===== config.mk =====
export PLATFORM = asap7
export DESIGN_NAME = sqr_meas
export DESIGN_NICKNAME = d
export VERILOG_FILES = /design/src/rtl/sqr_meas.sv
export SDC_FILE = /design/constraint.sdc
export NUM_CORES = 1
export LEC_CHECK = 0
export BUFFER_PORTS_ARGS = -buffer_cell BUFx4_ASAP7_75t_R
export CORE_MARGIN = 2
export CORE_UTILIZATION = 36
export CORNER = BC
export DETAILED_ROUTE_END_ITERATION = 7
export RECOVER_POWER = 100
export SYNTH_ARGS = -nofsm -noshare
export SYNTH_HDL_FRONTEND = slang
export SYNTH_SLANG_ARGS = --single-unit

===== constraint.sdc =====
# times in ps, capacitances in fF
create_clock -name clk -period 780 [get_ports clk]
set_clock_uncertainty 10 [all_clocks]
set_input_delay 117 -clock clk [delete_from_list [all_inputs] [get_ports clk]]
set_output_delay 117 -clock clk [all_outputs]
set_load 2 [all_outputs]

===== src/rtl/sqr_meas.sv =====
// rtl/sqr_meas.sv - ADC square-wave capture: period, high time, A->B phase and A amplitude
//
// Build option: define SQR_MEAS_AVG_EN to report averages over groups of 4 windows.
//
// Ports:
//   clk        in   system clock, all logic on posedge
//   rst        in   asynchronous active-high reset
//   en         in   measurement enable; low forces IDLE and discards the open window
//   AD_A/AD_B  in   14-bit offset-binary ADC samples
//   period     out  clk cycles between consecutive A rising edges
//   high_time  out  cycles the A slicer was high within the period
//   phase_dly  out  cycles from A rise to first B rise (0 when B was lost)
//   amp_pp     out  max(A) - min(A) over the period
//   b_lost     out  B slicer stayed without a rising edge for the whole period
//   valid      out  one-cycle pulse, coincident with updated results
//   timeout    out  one-cycle pulse, window/idle counter saturated
module sqr_meas #(
  parameter int CNT_W = 24,
  parameter int MID   = 8192,
  parameter int HYST  = 64
) (
  input  logic             clk,
  input  logic             rst,
  input  logic             en,
  input  logic [13:0]      AD_A,
  input  logic [13:0]      AD_B,
  output logic [CNT_W-1:0] period,
  output logic [CNT_W-1:0] high_time,
  output logic [CNT_W-1:0] phase_dly,
  output logic [13:0]      amp_pp,
  output logic             b_lost,
  output logic             valid,
  output logic             timeout
);

  localparam logic [13:0]      TH_HI   = 14'(MID + HYST);
  localparam logic [13:0]      TH_LO   = 14'(MID - HYST);
  localparam logic [CNT_W-1:0] CNT_MAX = {CNT_W{1'b1}};
  localparam logic [CNT_W-1:0] ONE     = {{(CNT_W-1){1'b0}}, 1'b1};

  typedef enum logic [1:0] {IDLE, ARM, MEAS} state_t;

  logic [13:0] s_a, s_b;
  logic        cmp_a, cmp_b, cmp_a_d, cmp_b_d;
  logic        rise_a, rise_b;

  state_t           state;
  logic [CNT_W-1:0] cnt, hi, ph;
  logic             bseen;
  logic [13:0]      mn, mx;

  // Closed-window results wait here one cycle so valid lines up with the outputs.
  logic             pend;
  logic [CNT_W-1:0] p_period, p_high, p_phase;
  logic [13:0]      p_amp;
  logic             p_blost;

  logic [13:0]      amp_w;
  logic [CNT_W-1:0] ph_w;
  logic             close_evt;
  logic             sat_evt;
  logic             grp_clr;

  // Input registers and hysteresis slicers.
  always_ff @(posedge clk or posedge rst) begin
    if (rst) begin
      s_a     <= '0;
      s_b     <= '0;
      cmp_a   <= 1'b0;
      cmp_b   <= 1'b0;
      cmp_a_d <= 1'b0;
      cmp_b_d <= 1'b0;
    end else begin
      s_a <= AD_A;
      s_b <= AD_B;
      if (s_a > TH_HI)      cmp_a <= 1'b1;
      else if (s_a < TH_LO) cmp_a <= 1'b0;
      if (s_b > TH_HI)      cmp_b <= 1'b1;
      else if (s_b < TH_LO) cmp_b <= 1'b0;
      cmp_a_d <= cmp_a;
      cmp_b_d <= cmp_b;
    end
  end

  assign rise_a = cmp_a & ~cmp_a_d;
  assign rise_b = cmp_b & ~cmp_b_d;

  assign amp_w     = mx - mn;
  assign ph_w      = bseen ? ph : '0;
  assign close_evt = en && (state == MEAS) && rise_a;
  // Saturation only matters when no A edge arrives to close/open a window.
  assign sat_evt   = en && (state != IDLE) && !rise_a && (cnt == CNT_MAX);
  assign grp_clr   = !en || sat_evt;

`ifdef SQR_MEAS_AVG_EN
  logic [CNT_W+1:0] acc_per, acc_hi, acc_ph;
  logic [CNT_W+1:0] sum_per, sum_hi, sum_ph;
  logic [13:0]      grp_amp, amp_max;
  logic             grp_bl;
  logic [1:0]       grp_n;

  assign sum_per = acc_per + {2'b00, cnt};
  assign sum_hi  = acc_hi + {2'b00, hi};
  assign sum_ph  = acc_ph + {2'b00, ph_w};
  assign amp_max = (amp_w > grp_amp) ? amp_w : grp_amp;

  always_ff @(posedge clk or posedge rst) begin
    if (rst) begin
      acc_per <= '0;
      acc_hi  <= '0;
      acc_ph  <= '0;
      grp_amp <= '0;
      grp_bl  <= 1'b0;
      grp_n   <= 2'd0;
    end else if (grp_clr || (close_evt && grp_n == 2'd3)) begin
      acc_per <= '0;
      acc_hi  <= '0;
      acc_ph  <= '0;
      grp_amp <= '0;
      grp_bl  <= 1'b0;
      grp_n   <= 2'd0;
    end else if (close_evt) begin
      acc_per <= sum_per;
      acc_hi  <= sum_hi;
      acc_ph  <= sum_ph;
      grp_amp <= amp_max;
      grp_bl  <= grp_bl | ~bseen;
      grp_n   <= grp_n + 2'd1;
    end
  end
`endif

  // Measurement FSM and result registers.
  always_ff @(posedge clk or posedge rst) begin
    if (rst) begin
      state     <= IDLE;
      cnt       <= '0;
      hi        <= '0;
      ph        <= '0;
      bseen     <= 1'b0;
      mn        <= '0;
      mx        <= '0;
      pend      <= 1'b0;
      p_period  <= '0;
      p_high    <= '0;
      p_phase   <= '0;
      p_amp     <= '0;
      p_blost   <= 1'b0;
      period    <= '0;
      high_time <= '0;
      phase_dly <= '0;
      amp_pp    <= '0;
      b_lost    <= 1'b0;
      valid     <= 1'b0;
      timeout   <= 1'b0;
    end else begin
      pend    <= 1'b0;
      timeout <= 1'b0;
      valid   <= pend;
      if (pend) begin
        period    <= p_period;
        high_time <= p_high;
        phase_dly <= p_phase;
        amp_pp    <= p_amp;
        b_lost    <= p_blost;
      end

      if (!en) begin
        state <= IDLE;
        cnt   <= '0;
        hi    <= '0;
        ph    <= '0;
        bseen <= 1'b0;
      end else begin
        case (state)
          IDLE: state <= ARM;

          ARM: begin
            if (rise_a) begin
              state <= MEAS;
              cnt   <= ONE;
              hi    <= CNT_W'(cmp_a);
              ph    <= '0;
              bseen <= rise_b;
              mn    <= s_a;
              mx    <= s_a;
            end else if (sat_evt) begin
              timeout <= 1'b1;
              cnt     <= '0;
            end else begin
              cnt <= cnt + ONE;
            end
          end

          MEAS: begin
            if (rise_a) begin
`ifdef SQR_MEAS_AVG_EN
              if (grp_n == 2'd3) begin
                pend     <= 1'b1;
                p_period <= sum_per[CNT_W+1:2];
                p_high   <= sum_hi[CNT_W+1:2];
                p_phase  <= sum_ph[CNT_W+1:2];
                p_amp    <= amp_max;
                p_blost  <= grp_bl | ~bseen;
              end
`else
              pend     <= 1'b1;
              p_period <= cnt;
              p_high   <= hi;
              p_phase  <= ph_w;
              p_amp    <= amp_w;
              p_blost  <= ~bseen;
`endif
              // The closing edge opens the next window; a coincident B edge belongs to it.
              cnt   <= ONE;
              hi    <= CNT_W'(cmp_a);
              ph    <= '0;
              bseen <= rise_b;
              mn    <= s_a;
              mx    <= s_a;
            end else if (sat_evt) begin
              timeout <= 1'b1;
              state   <= ARM;
              cnt     <= '0;
            end else begin
              cnt <= cnt + ONE;
              hi  <= hi + CNT_W'(cmp_a);
              if (!bseen) ph <= ph + ONE;
              if (rise_b) bseen <= 1'b1;
              if (s_a < mn) mn <= s_a;
              if (s_a > mx) mx <= s_a;
            end
          end

          default: state <= IDLE;
        endcase
      end
    end
  end

endmodule


; Word level (Yosys, flattened, before mapping)
; Index checks and enable logic that the tools add are counted.
[totals]
word_cells = 120
out_inout_bits = 89
regBits = 312
[classes]
reduce_logical = 17
n_addsub = 4
bitwise_logic = 5
muxes = 47
n_eq_ne = 15
order_cmp = 6
[ops]
columns = op, n
row1 = 24-bit two-way mux, 14
row2 = 14-bit two-way mux, 7
row3 = 24-bit one-hot mux with 2 select lines, 2
row4 = 14-bit one-hot mux with 2 select lines, 2
row5 = "24-bit by 1-bit adder with 24-bit output, second input constant", 2
row6 = "14-bit greater-than comparator, second input constant", 2
row7 = "14-bit by 13-bit < comparator with 1-bit output, second input constant", 2
row8 = 24-bit by 1-bit adder with 24-bit output, 1
row9 = "24-bit == test, second input constant", 1
row10 = 1-bit two-way mux, 16
row11 = 14-bit greater-than comparator, 1
row12 = 14-bit < comparator, 1
row13 = 14-bit subtractor, 1
row14 = "3-bit != test, second input constant", 4
row15 = "4-bit != test, second input constant", 3
row16 = 5-bit AND reduction, 2
row17 = 3-bit AND reduction, 3
row18 = 2-bit two-way mux, 4
row19 = 4-bit AND reduction, 2
row20 = 2-bit nonzero test, 4
row21 = "3-bit by 2-bit != test with 1-bit output, second input constant", 2
row22 = 2-bit one-hot mux with 3 select lines, 1
row23 = "2-bit != test, second input constant", 2
row24 = 1-bit logical AND, 3
row25 = 9 further kinds, 12

; Logic depth before layout (Yosys ltp)
[logic_depth]
word_depth = 9
mapped_depth = 10
ltp_nobuf = 10

; Worst setup path before layout
; No wires, ideal clock.
[synth_timing]
kind = input to register
from = input port en
to = register cnt[21]
stages = 8
setup_ps = 14.6
required_ps = 755.4
path_slack_ps = 419.4
arrival_ps = 336.0
path_cell_list = BUFx2 -> AO21x1 -> OR3x1 -> OR5x1 -> OR3x1 -> OR2x2 -> XOR2x2 -> AND2x2
[synth_via]
elab_chain_cells = 7
elab_cells_between_ends = 8
[synth_lines]
columns = item, line
row1 = start: declaration, 24  ; input logic en,
row2 = 1-bit logical AND (3 in series), 92  ; assign sat_evt = en && (state != IDLE) && !rise_a && (cnt == CNT_MAX);
row3 = 24-bit two-way mux, "187, 221"
row4 = 24-bit two-way mux, 179  ; if (rise_a) begin
row5 = 24-bit two-way mux, n/a
row6 = 24-bit two-way mux, 168  ; if (!en) begin
row7 = end signal: assignment, 191  ; cnt <= cnt + ONE;
row8 = end signal: assignment, 226  ; cnt <= cnt + ONE;
row9 = end: declaration, 48  ; logic [CNT_W-1:0] cnt, hi, ph;
; Several ways; a longest one is shown, not always the timed one. The select of a mux whose other input is x is not followed.
; A chain may end at the register's enable or synchronous reset.

; Worst setup path in the final report
[layout_timing]
from = register cmp_a
to = register p_phase[7]
[layout_via]
elab_chain_cells = 2
[layout_lines]
columns = item, line
row1 = start: declaration, 44  ; logic cmp_a, cmp_b, cmp_a_d, cmp_b_d;
row2 = start signal: assignment, 69  ; cmp_a <= 1'b0;
row3 = start signal: assignment, 76  ; if (s_a > TH_HI) cmp_a <= 1'b1;
row4 = start signal: assignment, 77  ; else if (s_a < TH_LO) cmp_a <= 1'b0;
row5 = 1-bit AND, 85  ; assign rise_a = cmp_a & ~cmp_a_d;
row6 = 3-bit AND reduction (no source line), n/a
row7 = end signal: assignment, 210  ; p_phase <= ph_w;
row8 = end: declaration, 54  ; logic [CNT_W-1:0] p_period, p_high, p_phase;
; No other way between the ends.

==> run summary <==
status: finished with violations
violated checks: max-capacitance violations, max-slew violations
CTS tree: done
final setup violation count: 0
remaining antenna violation count: 0
Hold Crit Class: flop to flop
DP HPWL: 2903 µm
fraction of layout cells with a size suffix above 1: 27.52%
Slew Viols, Final: 314
CP max stage delay: 155 ps
Pwr Total: 0.001652 W
Hold Path Origin: p_phase[12]
RR Startpoint: cmp_a
Synth Instances: 1382
number of max-cap violations: 4
DR vias: 13369
first-pass GRT wire length: 6469 µm
FF+latch count, synth: 312
crit-path cells: INVx1 > NAND2x1 > OR3x1 > INVx2 > BUFx2 > OAI21x1
Synth Cell Area: 218.5 µm²
WP data required: 820 ps
Via density: 6.845
P_leak: 120.1 nW
H-tree depth: 1
placed standard-cell area: 244.6 µm²
crit share post-route: 71.86%
worst hold endpoint: p_phase[12]
hold buffers post-CTS: 0
Starting Density: 36.59%
Final Critical Period: 560.5 ps
Reg2Reg Depth: 6
synthesis-to-finish area growth: 15.26%
clock-pin slew on the worst setup and hold paths: 14 ps
gpl congestion: 0.5518
vias in the first global route: 12345
DR pass1 iterations: 4
CP Capture Type: flop
worst-margin pin slew: 498.4 ps
hold slack: 28.54 ps
Post-CTS Resized: 0
top cells by area, synth: DFFASRHQNx1, OA21x2, NAND2x1
critical path class: flop to flop
Synth area leader: DFFASRHQNx1
deepest clock path buffer count: 3
chip width: 28.63 µm
crit path launch type: flop
CTS root buf: BUFx8
headroom to the max-slew limit: -55.76%
Critical Path Fanout Max: 65
antenna cell count: 0
Pwr Density: 6560 nW/µm²
Finished Cell Area: 251.8 µm²
synth warn: 1
achievable frequency: 1784 MHz
post-synthesis sequential area ratio: 54.14%
Fill cells: 2914
PortBufs: 119
DRC violations left: 0
VDD IR max: 2.672 mV
worst skew pair latency: 69 ps
largest net degree at the start of global routing: 110
TritonCTS Buffers: 18
mean post-synth cell area: 0.1581 µm²
critical path arrival: 601 ps
initial detailed-routing violation count: 312
FP Rows: 90
Hold Fails Final Rpt: 0
CORE AREA: 597.1 µm²
io pins: 120
die area: 819.9 µm²
nets: 1793
Hold Crit Depth: 1
Yosys top cell area share: 54.14%
Yosys cell types: 33
r2r endpoint: p_phase[7]
Crit-path slowest cell: INVx2
worst reg-to-reg setup slack: 220 ps
RSZ-0062 raised after global routing: false
GRT overflow: 0
total wire length: 4039 µm
GRT Resource Usage Total: 5.827%
DR WL/cell: 2.068 µm
clock sinks: 312
Die Y: 28.63 µm
Post CTS Setup Buffer Count: 0
Fin Setup TNS: 0 ps
==> Yosys cell counts <==
library cell / n
AO21x1: 56
DFFASRHQNx1: 312
INVx1: 153
BUFx2: 78
AO22x1: 14
AO32x1: 5
OAI22x1: 2
OR4x1: 19
NOR3x1: 2
XNOR2x2: 39
AOI22x1: 6
AND5x1: 1
NOR2x1: 11
OA211x2: 8
AND4x1: 26
NAND3x1: 1
XOR2x2: 26
AND3x1: 40
MAJx2: 7
AO222x2: 1
OR3x1: 60
TIEHIx1: 1
OR5x1: 9
AO211x2: 2
AOI21x1: 65
OR2x2: 19
FAx1: 1
AO31x2: 4
AND2x2: 87
OA21x2: 136
NAND2x1: 134
OAI21x1: 51
AO221x1: 6
==> kinds of logic (layout without fill, tap and decap cells) <==
| kind of cell | after synthesis | count (layout) | synth area share, % |
|---|---|---|---|
| flip-flops | 312 | 312 | 54.14 |
| AO/OA/AOI/OAI | 356 | 356 | 17.98 |
| XOR/XNOR | 65 | 65 | 4.772 |
| buffers and inverters | 231 | 311 | 5.666 |
| AND/OR/NAND/NOR | 409 | 409 | 16.91 |
| adder cells (fa/ha/maj) | 8 | 8 | 0.5139 |
| other | 1 | 312 | 0.02002 |
==> per-layer routing <==
metal	wire [µm]	track usage (%)
M2	1579	13.27
M3	2077	12.48
M4	275	1.478
M5	105	1.010
M6	0	0
M7	0	0
==> placed cells by master, fill, tap and decap left out, drive strengths merged, types with 19 or more instances in the layout <==
cell       synthesis  layout
AOI21             65      65
XNOR2             39      39
OA21             136     136
NAND2            134     134
AND4              26      26
DFFASRHQN        312     312
BUF               78     153
OR4               19      19
AO21              56      56
AND2              87      87
AND3              40      40
INV              153     157
XOR2              26      26
OR3               60      60
OR2               19      19
TIEHI              1     312
OAI21             51      51
==> area by class of cell <==
type	count	area [µm²]	share of cell area, %
Tie cell	312	13.65	5.420
Timing Repair Buffer	126	12.66	5.026
Multi-Input combinational cell	838	87.77	34.86
Tap cell	180	5.249	2.084
Sequential cell	312	118.3	46.97
Clock inverter	5	0.6415	0.2548
Clock buffer	27	6.867	2.727
Inverter	153	6.707	2.663
==> through the flow <==
step / std cells / worst slack [ps] / utilization (%)
floorplan: 1693 / 56.67 / -
global placement: 1921 / 349.0 / 40.96
detailed placement: 1921 / 346.8 / 40.96
CTS: 1953 / 391.1 / 42.22
global route: 1953 / 186.2 / 42.18
finish: 1953 / 219.5 / 42.18
==> sequential cells by signal, summed over array words and instances, names as in the netlist, 24 cells and up <==
signal     cells
cnt           24
hi            24
high_time     24
p_high        24
p_period      24
p_phase       24
period        24
ph            24
phase_dly     24
==> worst max-delay path: cells and delay by family (launching register included) <==
kind	cells	cell delay (ps)
AOI/OAI and AO/OA	1	15
buffers and inverters	3	252
DFF	1	59
and+or+nand+nor	2	161
==> where the power goes <==
part	leakage [nW]	switching (W)	internal [W]
registers	36.2	0.0000927	0.000622
clock network	7.04	0.000213	0.000248
logic	76.9	0.000202	0.000275
total	120	0.000508	0.00114
==> how the worst max path moves through the flow <==
| stage | start | to | slack (ps) |
|---|---|---|---|
| global placement | en | p_phase[6] | 349 |
| floorplan | rst | amp_pp[0] | 57 |
| CTS | cnt[0] | ph[1] | 391 |
| global route | cmp_a | p_phase[5] | 186 |
| detailed placement | en | p_phase[15] | 347 |
| finish | cmp_a | p_phase[7] | 220 |
Note: power is estimated with default switching activity, not from simulation.
